[src/rtl/load_store_unit.sv]
// Load/store unit: sub-word loads with sign/zero extension and read-modify-write
// sub-word stores against a single-port word-addressed data memory.
module load_store_unit (
  input  logic        clk,
  input  logic        reset,
  input  logic        req,
  input  logic        is_store,
  input  logic [1:0]  size,
  input  logic        unsigned_ld,
  input  logic [31:0] addr,
  input  logic [31:0] wdata,
  output logic        busy,
  output logic        done,
  output logic        misaligned,
  output logic [31:0] rdata,
  output logic [9:0]  mem_addr,
  output logic [31:0] mem_din,
  output logic        mem_wen,
  output logic        mem_ren,
  input  logic [31:0] mem_dout
);

  localparam int unsigned AW = 10;
  localparam int unsigned LW = 12;

  typedef enum logic [1:0] {IDLE, RD, CAP, WR} state_t;

  state_t      state, next_state;
  logic [LW-1:0] addr_q;
  logic [31:0] wdata_q;
  logic [1:0]  size_q;
  logic        store_q;
  logic        unsigned_q;

  logic          accept;
  logic          misaligned_c;
  logic          done_d, misaligned_d, mem_wen_d, mem_ren_d;
  logic [31:0]   rdata_d, mem_din_d;
  logic [AW-1:0] mem_addr_d;
  logic [AW-1:0] word_addr;

  // Upper address bits are don't-care for this memory size.
  logic unused_addr_bits;
  assign unused_addr_bits = ^addr[31:LW];

  assign busy = (state != IDLE);

  assign misaligned_c = ((size == 2'b01) && addr[0]) || (size[1] && (addr[1:0] != 2'b00));

  // Select the addressed lane and extend it to 32 bits.
  function automatic logic [31:0] load_ext(input logic [31:0] word, input logic [1:0] off,
                                           input logic [1:0] sz, input logic uns);
    logic [7:0]  b;
    logic [15:0] h;
    case (off)
      2'd0:    b = word[7:0];
      2'd1:    b = word[15:8];
      2'd2:    b = word[23:16];
      default: b = word[31:24];
    endcase
    h = off[1] ? word[31:16] : word[15:0];
    if (sz[1])             load_ext = word;
    else if (sz == 2'b00)  load_ext = uns ? {24'd0, b} : {{24{b[7]}}, b};
    else                   load_ext = uns ? {16'd0, h} : {{16{h[15]}}, h};
  endfunction

  // Replace the addressed lane of word with the low bits of data.
  function automatic logic [31:0] merge(input logic [31:0] word, input logic [1:0] off,
                                        input logic [1:0] sz, input logic [31:0] data);
    logic [31:0] r;
    r = word;
    if (sz == 2'b00) begin
      case (off)
        2'd0:    r[7:0]   = data[7:0];
        2'd1:    r[15:8]  = data[7:0];
        2'd2:    r[23:16] = data[7:0];
        default: r[31:24] = data[7:0];
      endcase
    end else if (off[1]) begin
      r[31:16] = data[15:0];
    end else begin
      r[15:0] = data[15:0];
    end
    merge = r;
  endfunction

  // Next state plus next values of every registered output.
  always_comb begin
    next_state   = state;
    accept       = 1'b0;
    done_d       = 1'b0;
    misaligned_d = 1'b0;
    rdata_d      = rdata;
    mem_din_d    = 32'd0;
    case (state)
      IDLE: begin
        if (req) begin
          accept = 1'b1;
          if (misaligned_c) begin
            done_d       = 1'b1;
            misaligned_d = 1'b1;
          end else if (is_store && size[1]) begin
            next_state = WR;
            mem_din_d  = wdata;
          end else begin
            next_state = RD;
          end
        end
      end
      RD: next_state = CAP;
      CAP: begin
        if (store_q) begin
          next_state = WR;
          mem_din_d  = merge(mem_dout, addr_q[1:0], size_q, wdata_q);
        end else begin
          next_state = IDLE;
          done_d     = 1'b1;
          rdata_d    = load_ext(mem_dout, addr_q[1:0], size_q, unsigned_q);
        end
      end
      WR: begin
        next_state = IDLE;
        done_d     = 1'b1;
      end
      default: next_state = IDLE;
    endcase
    word_addr  = accept ? addr[LW-1:2] : addr_q[LW-1:2];
    mem_ren_d  = (next_state == RD) || (next_state == CAP);
    mem_wen_d  = (next_state == WR);
    mem_addr_d = (next_state != IDLE) ? word_addr : AW'(0);
  end

  always_ff @(posedge clk or posedge reset) begin
    if (reset) begin
      state      <= IDLE;
      addr_q     <= '0;
      wdata_q    <= '0;
      size_q     <= '0;
      store_q    <= 1'b0;
      unsigned_q <= 1'b0;
      done       <= 1'b0;
      misaligned <= 1'b0;
      rdata      <= '0;
      mem_addr   <= '0;
      mem_din    <= '0;
      mem_wen    <= 1'b0;
      mem_ren    <= 1'b0;
    end else begin
      state      <= next_state;
      done       <= done_d;
      misaligned <= misaligned_d;
      rdata      <= rdata_d;
      mem_addr   <= mem_addr_d;
      mem_din    <= mem_din_d;
      mem_wen    <= mem_wen_d;
      mem_ren    <= mem_ren_d;
      if (accept) begin
        addr_q     <= addr[LW-1:0];
        wdata_q    <= wdata;
        size_q     <= size;
        store_q    <= is_store;
        unsigned_q <= unsigned_ld;
      end
    end
  end

endmodule

[config.mk]
export PLATFORM = asap7
export DESIGN_NAME = load_store_unit
export DESIGN_NICKNAME = d
export VERILOG_FILES = /design/src/rtl/load_store_unit.sv
export SDC_FILE = /design/constraint.sdc
export NUM_CORES = 1
export LEC_CHECK = 0
export BUFFER_PORTS_ARGS = -buffer_cell BUFx2_ASAP7_75t_R
export CORE_UTILIZATION = 54
export CORNER = TC
export DETAILED_ROUTE_END_ITERATION = 8
export PLACE_DENSITY_LB_ADDON = 0.25
export SYNTH_ARGS = -nofsm -noshare
export SYNTH_HDL_FRONTEND = slang
export SYNTH_SLANG_ARGS = --single-unit
[constraint.sdc]
# times in ps, capacitances in fF
create_clock -name clk -period 440 [get_ports clk]
set_clock_uncertainty 15 [all_clocks]
set_input_delay 44 -clock clk [delete_from_list [all_inputs] [get_ports clk]]
set_output_delay 44 -clock clk [all_outputs]
set_load 1 [all_outputs]
; After elaboration in Yosys (flattened, before gate mapping)
; Index checks and enable logic that the tools add are counted.
[word_totals]
reg_bits = 112
in_bits = 103
output_inout_bits = 79
elab_cells = 68
[op_classes]
mux = 32
bitwise_logic = 1
eq_ne = 9
n_reduce_logical = 13
[ops]
columns = op, n
row1 = $mux 32, 9
row2 = $pmux 32 s2, 1
row3 = $mux 16, 3
row4 = $mux 8, 4
row5 = $pmux 8 s3, 1
row6 = $mux 10, 2
row7 = $eq 2x2->1 const B, 5
row8 = $eq 2x1->1 const B, 4
row9 = $mux 2, 4
row10 = $pmux 2 s4, 1
row11 = $logic_not 2->1, 3
row12 = $mux 1, 6
row13 = $reduce_bool 2->1, 3
row14 = $logic_and 1x1->1, 3
row15 = $pmux 1 s3, 1
row16 = $reduce_or 3->1, 1
row17 = $logic_or 1x1->1, 2
row18 = $reduce_and 2->1, 1
row19 = $not 1->1, 1

; Longest topological paths before layout
; Gate-level depths: netlist of the first run.
[logic_depth]
word_depth = 8
depth_mapped = 8
mapped_depth_nobuf = 5

; Worst setup path after synthesis of the first run
; Ideal clock, no wire load.
[synth_timing]
path_kind = flip-flop to flip-flop
from = register state[0]
to = register rdata[16]
t_arrival_ps = 237.4
required_ps = 406.3
setup_time_ps = 18.7
path_buffers = 1
setup_slack_ps = 168.8
synth_period_minus_slack_ps = 271.2
stages_incl_launch_ff = 7
path_cell_list = DFFASRHQNx1 INVx2 OR3x1 OR3x1 BUFx6f OAI21x1 AO21x2
[synth_between]
elab_chain_cells = 2
[synth_rtl]
columns = item, line_no
row1 = start: declaration, 28  ; state_t state, next_state;
row2 = start signal: assignment, 149  ; state <= next_state;
row3 = $eq 2x2->1, 95  ; case (state)
row4 = $reduce_and 2->1 (no source line), n/a
row5 = end signal: assignment, 152  ; rdata <= rdata_d;
row6 = end: declaration, 15  ; output logic [31:0] rdata,
; Every way passes these cells.
; A chain may end at the register's enable or synchronous reset.

; Final worst setup path of the first run
[layout_timing]
from = register state[0]
to = register mem_din[3]
[layout_between]
elab_chain_cells = 2
elab_cells_between_ends = 3
classes_between = eq/ne (1) / mux (1) / reduce/logical (1)
[layout_rtl]
columns = item, line_no
row1 = $eq 2x2->1 / $logic_not 2->1 (equally long branches), 95
row2 = $pmux 32 s2 *, 95
row3 = net mem_din_d[3], 38  ; logic [31:0] rdata_d, mem_din_d;
row4 = end signal: assignment, 154  ; mem_din <= mem_din_d;
row5 = end: declaration, 17  ; output logic [31:0] mem_din,
; The timed path passes the listed nets; every way through them passes the cells marked *.

==> summary.md, run 1 <==
| Metric | Value |
|---|---|
| Outcome | completed |
| Synth Register Bits | around 110 |
| Remaining Overflow, GRT | 0 |
| Pwr per Cell Area | 13600 nW/um2 |
| Slew Viols, Final | 0 |
| Hold EP | rdata[30]$_DFFE_PP0P_ |
| Boundary Pins | around 180 |
| Top FF cell, synth | DFFASRHQNx1 |
| Worst r2r path cells | 4 |
| M4 Use GR | 0.0314 |
| Number of global-route vias before repair | 6614 |
| Syn Area/Cell | 0.148 um2 |
| First-pass GRT wire length | around 3400 um |
| RSZ-0062 raised after global routing | no |
| Critical Path Stages | 4 |
| Cells traversed along the worst timing path | AND3x1 -> AND4x2 -> AO22x2 -> BUFx2 |
| Share of cells above drive strength 1 | 0.484 |
| Starting density of the core | 0.559 |
| PostCTS Resize Cnt | 0 |
| M3 usage | 0.252 |
| # nets final | 1062 |
| Actual slew at the worst max-slew pin | 229 ps |
| Min-Delay Path Class | input port to register |
| Tcrit/Tclk final | 0.803 |
| Die height | 14.8 um |
| Post-Route Setup TNS | 0 ps |
| Mapped Cells | about 600 |
| Drt first pass iters | 4 |
| Post-synth top area share | 0.482 |
| R2r endpoint | mem_din[3]$_DFF_PP0_ |
| Top delay family on crit path | simple AND/OR/NAND/NOR gates |
| TritonCTS buffer count | 9 |
| Final wirelength | 2160 um |
| Crit path kind | register to register |
| Synth area leader | DFFASRHQNx1 |
| Worst setup EP type | register |
| Fillers | 786 |
| Die Wd | 14.8 um |
| Worst reg-to-reg setup slack | a little under 90 ps |
| Residual DRC count | 0 |
| Synth cell types | 36 |
| Layout area overhead | 29.0% |
| Arr. time, crit path | 391 ps |
| Peak VDD IR | 0.00425 V |
| Most common cell after layout, fill and taps aside | BUFx2 |
| Pleak | 79.4 nW |
| Synth async-reset ratio | 1.00 |
| CP max FO | 34 |
| Hpwl dp | between 1500 and 2000 um |
| H-tree Lvls | 3 |
| Vias post-DR | a little over 7000 |
| # diodes | 0 |
| Routability cong. | 0.610 |
| Hold Crit Depth | 4 |
| Final Hold Vio Count | 0 |
| Minimum clock period | 353 ps |
| Synth warnings | 1 |
| Hold_ws | around 3.0 ps |
| CTS Hold Bufs | 103 |
| Worst Min Path Start | mem_dout[30] |
| Final ANT Viol Nets | 0 |
| Most frequent cells in the layout | 271 x BUFx2, 112 x DFFASRHQNx1, 112 x TIEHIx1, 90 x INVx1, 65 x NAND2x1 |
| Req. time, crit path | 477 ps |
| Core footprint | 158 um2 |
| M2 Use GR | 0.273 |
| Vias per inst | 6.66 |
| CTS tree | built |
| Multi-input logic area | 36.8 um2 |
| # Post-CTS Setup Buffers | 0 |
| Row cnt | 46 |
| DR iter-0 viols | 182 |
| I/O Buffers | 161 |
| CTS max path bufs | 2 |
| CTS Sinks | 112 |
| Most area-consuming cells after synthesis | DFFASRHQNx1 48%, OA21x2 7.1%, NAND2x1 6.5%, INVx1 4.5%, OAI21x1 3.7% |
| Busiest grt layer | M2 |
| Part of the Yosys area used for sequential elements | 0.482 |
| DR WL/cell | 2.04 um |
| Clock Latency Late Sink | 69 ps |
| CP Buf/Inv Count | 1 |
| Max incr delay on CP | 90 ps |
| Pin count of the biggest net entering global routing | 64 |
| DIE AREA | roughly 220 um2 |
| Clock transition at path regs | between 30 and 40 ps |
| FF+latch area | roughly 42 um2 |
| Total GRT Usage | 0.123 |
| Relative slew slack | 0.283 |
| Crit Reg-Reg Startpoint | state[0]$_DFF_PP0_ |
| Root Buffer | BUFx4 |
| Maxcap violations | 0 |
| F_max | approximately 2800 MHz |
| # setup viols final | 0 |
| Slowest cell on the critical path | DFFASRHQNx1 |
| Startpoint types | register |
| Synthesized cell area | 88.0 um2 |
[sequential cells by signal, summed over array words and instances (netlist names)]
signal,cells
mem_wen,1
mem_din,32
mem_ren,1
wdata_q,16
size_q,2
unsigned_q,1
rdata,32
misaligned,1
store_q,1
done,1
state,2
addr_q,12
mem_addr,10
[synthesized netlist by cell type, types with 2 or more instances]
cell	instances
AND2x2	23
OA211x2	23
BUFx2	13
AOI22x1	2
BUFx4f	3
AO21x1	21
AO21x2	12
OR3x1	19
OR2x2	15
OA22x2	2
NAND2x2	3
AO32x1	13
INVx1	91
OAI21x1	28
NAND2x1	65
AOI211x1	2
BUFx12f	4
AO22x2	18
BUFx3	8
AO22x1	8
AND3x1	3
AOI21x1	11
OA21x2	61
AO221x1	6
BUFx6f	10
NOR2x1	4
AND2x4	7
DFFASRHQNx1	112
[tightest hold or removal path, delay by kind of cell]
| kind | cells | cell delay [ps] |
|---|---|---|
| AO/OA/AOI/OAI | 2 | 32 |
| buffers and inverters | 1 | 20 |
| AND/OR/NAND/NOR | 1 | 11 |
[how the worst max path moves through the flow]
stage	from	endpoint	slack, ps
finish	state[0]$_DFF_PP0_	mem_din[3]$_DFF_PP0_	87
global route	state[0]$_DFF_PP0_	mem_din[3]$_DFF_PP0_	79
detailed placement	state[0]$_DFF_PP0_	mem_wen$_DFF_PP0_	109
global placement	state[0]$_DFF_PP0_	mem_wen$_DFF_PP0_	113
floorplan	reset	addr_q[0]$_DFFE_PP0P_	82
CTS	state[0]$_DFF_PP0_	mem_din[3]$_DFF_PP0_	97
[metrics by stage]
step	std cells	utilization	cell area [um2]	total power, W	setup WS (ps)
after global routing	1056	0.721	114	0.00160	78.9
final	1056	0.721	114	0.00155	86.6
after global placement	930	0.659	104	0.00135	113
after detailed placement	930	0.659	104	0.00137	109
after CTS	1049	0.717	113	0.00154	96.9
after floorplan	706	-	92.9	0.00124	81.7
[where the power goes]
part	internal, W	total (W)	switching [W]
Combinational	0.000414	0.000820	0.000406
Clock	0.0000606	0.000164	0.000104
Sequential	0.000472	0.000564	0.0000922
[cell families after synthesis]
family                 share of synthesized area
AOI/OAI and AO/OA                          0.269
buffers and inverters                     0.0989
DFF                                        0.482
other                                   0.000497
and+or+nand+nor                            0.150
[layout make-up]
type | count | area share
flip-flops and latches | 112 | 0.374
multi-input cells | 350 | 0.324
repair buffers | 280 | 0.182
tie cells | 112 | 0.0431
inverters | 94 | 0.0372
well taps | 92 | 0.0236
clock buffers | 11 | 0.0114
clock inverters | 5 | 0.00411
[metal layers]
metal,up-vias,wire [um],share of wire
M1,2597,-,-
M2,3741,700,0.32
M3,579,1070,0.50
M4,119,262,0.12
M5,0,126,0.058
M6,0,0,0
M7,-,0,0
Note: power is estimated with default switching activity, not from simulation.
==> inputs of run 2 (changes only) <==
CORE_UTILIZATION = 49   (was 54)
clock period = 285 ps   (was 440 ps; I/O delays follow)
==> summary.md, run 2 (synthesis gave the netlist of run 1 again) <==
| Metric | Value |
|---|---|
| Outcome | finished, violations left |
| Failing checks | negative setup slack |
| Routability cong. | 0.573 (-6.1%) |
| Final Hold Vio Count | 0 (unchanged) |
| Worst setup EP type | register |
| Crit Reg-Reg Startpoint | state[1]$_DFF_PP0_ |
| CTS tree | built |
| Drt first pass iters | 4 (unchanged) |
| Worst Min Path Start | mem_dout[17] |
| Setup WS post-layout | -16.3 ps (-103 ps) |
| CTS Sinks | 112 (unchanged) |
| Post-Route Setup TNS | -133 ps (-133 ps) |
| Die Wd | 15.4 um (+4.3%) |
| First-pass GRT wire length | 3650 um (+8.6%) |
| Total GRT Usage | 0.118 (-0.00417) |
| F_max | 3320 MHz (+17%) |
| Power Total | 0.00251 W (+62%) |
| Crit path kind | register to register |
| Hold EP | mem_din[17]$_DFF_PP0_ |
| # nets final | 1167 (+9.9%) |
| Starting density of the core | 0.499 (-0.0597) |
| Maxcap violations | 0 (unchanged) |
| Layout area overhead | 39.8% |
| R2r endpoint | wdata_q[13]$_DFFE_PP0P_ |
| Worst r2r path cells | 6 (+2) |
| Fillers | 869 (+11%) |
| Hold_ws | 4.08 ps (+1.03 ps) |
| Most common cell after layout, fill and taps aside | BUFx2 |
| Row cnt | 49 (+6.5%) |
| Clock transition at path regs | 37 ps (+2 ps) |
| Pwr per Cell Area | 20400 nW/um2 (+49%) |
| Min-Delay Path Class | input port to register |
| I/O Buffers | 161 (unchanged) |
| Final Non-Filler Cells | 1167 (+11%) |
| # diodes | 0 (unchanged) |
| FF+latch area | 42.5 um2 (unchanged) |
| CP max FO | 38 (+12%) |
| Req. time, crit path | 324 ps (-153 ps) |
| DIE AREA | 237 um2 (+8.8%) |
| Final wirelength | 2340 um (+8.2%) |
| Startpoint types | register |
| Final ANT Viol Nets | 0 (unchanged) |
| Placed Cells | 956 (+2.8%) |
| Hpwl dp | 1630 um (+4.8%) |
| Root Buffer | BUFx4 |
| Hold Crit Depth | 5 (+1) |
| Die height | 15.4 um (+4.3%) |
| Minimum clock period | 301 ps (-52.1 ps) |
| Arr. time, crit path | 340 ps (-51 ps) |
| Slew Viols, Final | 0 (unchanged) |
| Vias post-DR | 7523 (+6.9%) |
| Remaining Overflow, GRT | 0 (unchanged) |
| M2 Wirelength | 764 um (+9.1%) |
| Pin count of the biggest net entering global routing | 49 (-23%) |
| DR WL/cell | 2.00 um (-2.1%) |
| Post-Route Utilization | 0.698 (-0.0230) |
| Tcrit/Tclk final | 1.06 (+0.254) |
| CTS max path bufs | 2 (unchanged) |
| RSZ-0062 raised after global routing | yes |
| Vias per inst | 6.45 (-3.2%) |
| Biggest regs | mem_din: 32 flops, rdata: 32 flops, wdata_q: 16 flops |
| Number of global-route vias before repair | 7215 (+9.1%) |
| Residual DRC count | 0 (unchanged) |
| Most frequent cells in the layout | 353 x BUFx2, 112 x DFFASRHQNx1, 112 x TIEHIx1, 90 x INVx1, 65 x NAND2x1 |
| Actual slew at the worst max-slew pin | 106 ps (-123 ps) |
| Clock Latency Late Sink | 71 ps (+2 ps) |
| Worst reg-to-reg setup slack | -16 ps (-103 ps) |
| Pleak | 89.9 nW (+13%) |
| TritonCTS buffer count | 9 (unchanged) |
| DR iter-0 viols | 123 (-32%) |
| Multi-input logic area | 36.9 um2 (+0.16%) |
| H-tree Lvls | 3 (unchanged) |
| Core footprint | 176 um2 (+12%) |
| Boundary Pins | 182 (unchanged) |
| Share of cells above drive strength 1 | 0.539 (+0.0544) |
| # setup viols final | 13 (+13) |
| DR WL M3 | 1230 um (+15%) |
| Relative slew slack | 0.669 (+0.386) |
| Routed wl M4 | 248 um (-5.3%) |
| Peak VDD IR | 0.00530 V (+25%) |
==> run 2: changes by cell type in the layout (fill, tap and decap cells not counted), moves of 2 or more <==
cell	change
BUFx4f	+2
BUFx2	+82
BUFx3	+10
BUFx6f	+10
INVx4	-2
AO21x1	-2
AO21x2	+2
==> run 2: how the worst max path moves through the flow <==
stage | depth (start not counted) | start | end
global placement | 6 | addr_q[1]$_DFFE_PP0P_ | rdata[16]$_DFFE_PP0P_
global route | 6 | state[1]$_DFF_PP0_ | wdata_q[13]$_DFFE_PP0P_
finish | 6 | state[1]$_DFF_PP0_ | wdata_q[13]$_DFFE_PP0P_
floorplan | 6 | state[0]$_DFF_PP0_ | rdata[16]$_DFFE_PP0P_
detailed placement | 6 | addr_q[1]$_DFFE_PP0P_ | rdata[18]$_DFFE_PP0P_
CTS | 4 | state[0]$_DFF_PP0_ | busy
==> run 2: repair_timing <==
action | 4_1_cts | 5_1_grt
pin swaps | 0 | 3
endpoints found under the hold margin | 125 | 10
gates resized for setup | 2 | 13
setup buffers | 0 | 2
hold buffers | 185 | 8
setup endpoints to repair | 11 | 52
==> run 2: metrics by stage <==
| step | worst slack (ps) | instance area, um2 |
|---|---|---|
| floorplan | 13.8 | 92.9 |
| global placement | 5.08 | 106 |
| detailed placement | 1.22 | 106 |
| CTS | 0.234 | 122 |
| global route | -19.4 | 123 |
| finish | -16.3 | 123 |
==> run 2: per-layer routing <==
| layer | track usage | share of wire | vias to the layer above |
|---|---|---|---|
| M1 | - | - | 2807 |
| M2 | 0.259 | 0.33 | 4021 |
| M3 | 0.253 | 0.52 | 595 |
| M4 | 0.0253 | 0.11 | 100 |
| M5 | 0.0388 | 0.042 | 0 |
| M6 | 0 | 0 | 0 |
| M7 | 0 | 0 | - |
==> run 2: layout make-up <==
class                      instances  share of cell area
multi-input combinational        350               0.300
clock inverter                     7              0.0109
tap                               98              0.0232
sequential                       112               0.345
tie                              112              0.0398
timing repair buffer             385               0.240
inverter                          94              0.0343
clock buffer                       9             0.00746
==> run 2: report_power, final <==
| part | total (W) | internal, W | switching (W) |
|---|---|---|---|
| Clock | 0.000249 | 0.0000748 | 0.000174 |
| Combinational | 0.00140 | 0.000730 | 0.000674 |
| Sequential | 0.000855 | 0.000728 | 0.000126 |
| Total | 0.00251 | 0.00153 | 0.000974 |
==> run 2: critical path, cell delays in order, from the launching register on <==
cell and delay, ps:
DFFASRHQNx1 78, BUFx3 29, NAND2x2 11, OR2x6 39, BUFx6f 44, NAND2x1 15, OA21x2 24
==> inputs of run 3 (changes only) <==
CTS_BUF_LIST = BUFx16f_ASAP7_75t_R   (was not set)
==> summary.md, run 3 (synthesis gave the netlist of run 1 again) <==
| Metric | Value |
|---|---|
| TritonCTS buffer count | 9 (unchanged) |
| Placed Cells | 956 (unchanged) |
| Slowest cell on the critical path | DFFASRHQNx1 |
| RSZ-0062 raised after global routing | no |
| Outcome | finished, violations left |
| Pwr per Cell Area | 22900 nW/um2 (+12%) |
| Hpwl dp | 1630 um (unchanged) |
| Vias post-DR | 6786 (-9.8%) |
| Minimum clock period | 294 ps (-7.27 ps) |
| Final ANT Viol Nets | 0 (unchanged) |
| R2r endpoint | wdata_q[12]$_DFFE_PP0P_ |
| Worst setup EP type | register |
| DIE AREA | 237 um2 (unchanged) |
| CP max FO | 39 (+2.6%) |
| Final Non-Filler Cells | 1023 (-12%) |
| Startpoint types | register |
| DR WL/cell | 2.08 um (+3.6%) |
| Drt first pass iters | 4 (unchanged) |
| Critical Path Stages | 5 (-1) |
| Switching power | 0.000970 W (-0.35%) |
| Total GRT Usage | 0.107 (-0.0110) |
| Internal Power | 0.00165 W (+7.6%) |
| H-tree Lvls | 3 (unchanged) |
| Routed wl M4 | 233 um (-6.0%) |
| Number of global-route vias before repair | 6339 (-12%) |
| Clock share of power | 0.164 (+0.065) |
| Max incr delay on CP | 73 ps (-5 ps) |
| Reg power frac | 0.328 (-0.013) |
| DR WL M3 | 1060 um (-13%) |
| Root Buffer | BUFx16f |
| Most frequent cells in the layout | 211 x BUFx2, 112 x DFFASRHQNx1, 112 x TIEHIx1, 90 x INVx1, 65 x NAND2x1 |
| Setup WS post-layout | -9.04 ps (+7.27 ps) |
| Final Hold Vio Count | 0 (unchanged) |
| Post-Route Utilization | 0.649 (-0.0487) |
| CTS Sinks | 112 (unchanged) |
| Remaining Overflow, GRT | 0 (unchanged) |
| Hold Crit Depth | 3 (-2) |
| Arr. time, crit path | 309 ps (-31 ps) |
| F_max | 3400 MHz (+2.5%) |
| CTS tree | built |
| Routability cong. | 0.573 (unchanged) |
| Tcrit/Tclk final | 1.03 (-0.0255) |
| CTS max path bufs | 2 (unchanged) |
| # Post-CTS Setup Buffers | 0 (unchanged) |
| Pleak | 83.4 nW (-7.3%) |
| Boundary Pins | 182 (unchanged) |
| CP endpoint | wdata_q[12]$_DFFE_PP0P_ |
| Final wirelength | 2120 um (-9.2%) |
| Clock Latency Late Sink | 49 ps (-21 ps) |
| CP Buf/Inv Count | 2 (unchanged) |
| Clock transition at path regs | 14 ps (-23 ps) |
| Starting density of the core | 0.499 (unchanged) |
| Top delay family on crit path | buffers and inverters |
| Residual DRC count | 0 (unchanged) |
| Row cnt | 49 (unchanged) |
| CP startpoint | state[1]$_DFF_PP0_ |
| Biggest regs | mem_din: 32 flops, rdata: 32 flops, wdata_q: 16 flops |
| Actual slew at the worst max-slew pin | 108 ps (+2.32 ps) |
| Die height | 15.4 um (unchanged) |
| Peak VDD IR | 0.00646 V (+22%) |
| Core footprint | 176 um2 (unchanged) |
| Vias per inst | 6.63 (+2.9%) |
| Net switching fraction of the power | 0.370 (-0.0180) |
| Die Wd | 15.4 um (unchanged) |
| Failing checks | negative setup slack |
| Worst reg-to-reg setup slack | -9 ps (+7 ps) |
| # diodes | 0 (unchanged) |
| Pin count of the biggest net entering global routing | 49 (unchanged) |
| Crit path kind | register to register |
| Cells traversed along the worst timing path | BUFx3 -> NAND2x2 -> OR2x6 -> BUFx4 -> OA21x2 |
| Maxcap violations | 0 (unchanged) |
| DR iter-0 viols | 179 (+46%) |
| Crit Reg-Reg Startpoint | state[1]$_DFF_PP0_ |
| M2 Wirelength | 731 um (-4.3%) |
| # setup viols final | 8 (-5) |
| # nets final | 1023 (-12%) |
| Worst r2r path cells | 5 (-1) |
| First-pass GRT wire length | 3300 um (-9.6%) |
| Power Total | 0.00262 W (+4.5%) |
| Slew Viols, Final | 0 (unchanged) |
| Most common cell after layout, fill and taps aside | BUFx2 |
| Relative slew slack | 0.662 (-0.00725) |
| Min-Delay Path Class | input port to register |
| Layout area overhead | 30.1% |
| Gate power share | 0.508 (-0.052) |
| I/O Buffers | 161 (unchanged) |
| Share of cells above drive strength 1 | 0.466 (-0.0729) |
| DP Worst Slack | 1.22 ps (unchanged) |
| Req. time, crit path | 300 ps (-24 ps) |
[run 3: cell types whose count changed in the layout (fill, tap and decap cells not counted), sizes merged]
| cell | delta |
|---|---|
| BUF | -144 |
[run 3: stage by stage]
stage | hold slack (ps) | instance area [um2] | setup TNS (ps)
final | 2.46 | 115 | -66.3
after global routing | 1.28 | 115 | 0
after CTS | 0.0460 | 114 | 0
after detailed placement | 33.8 | 106 | 0
after global placement | 33.9 | 106 | 0
after floorplan | 19.9 | 92.9 | 0
[run 3: per-layer routing]
layer  global-route usage  up-vias  share of wire
M2                  0.248     3619           0.34
M6                      0        0              0
M1                      -     2519              -
M4                 0.0231      103           0.11
M7                      0        -              0
M3                  0.218      545           0.50
M5                 0.0374        0          0.045
[run 3: how the worst min path moves through the flow]
stage | endpoint | slack, ps | start
2_1_floorplan | mem_din[25]$_DFF_PP0_ | 20 | wdata[25]
3_3_place_gp | mem_din[6]$_DFF_PP0_ | 34 | reset
3_5_place_dp | mem_din[6]$_DFF_PP0_ | 34 | reset
4_1_cts | mem_din[31]$_DFF_PP0_ | 0.05 | wdata[31]
5_1_grt | mem_din[30]$_DFF_PP0_ | 1 | wdata[30]
6_report | mem_din[30]$_DFF_PP0_ | 2 | wdata[30]
[run 3: worst register-to-register path: stages, from the launching register on]
cell	delay, ps
DFFASRHQNx1	73
BUFx3	32
NAND2x2	13
OR2x6	37
BUFx4	80
OA21x2	24
[run 3: repair_timing]
action	4_1_cts	5_1_grt
hold buffers	48	2
resized for setup	1	9
setup endpoints to repair	10	42
cloned	0	1
hold endpoints to repair	83	2
pin swaps	0	1
[run 3: cell type report]
type | count | area [um2]
inverter | 94 | 4.23
fill | 931 | 61.9
timing repair buffer | 241 | 19.0
tie | 112 | 4.90
clock buffer | 9 | 2.89
sequential | 112 | 42.5
tap | 98 | 2.86
multi-input combinational | 350 | 36.9
clock inverter | 7 | 1.34
[run 3: power groups by stage]
stage | Combinational, W | Sequential [W] | Clock [W]
after detailed placement | 0.00130 | 0.000870 | 0
after global placement | 0.00128 | 0.000867 | 0
after global routing | 0.00139 | 0.000870 | 0.000447
after floorplan | 0.00105 | 0.000854 | 0
after CTS | 0.00132 | 0.000861 | 0.000433
final | 0.00133 | 0.000860 | 0.000430
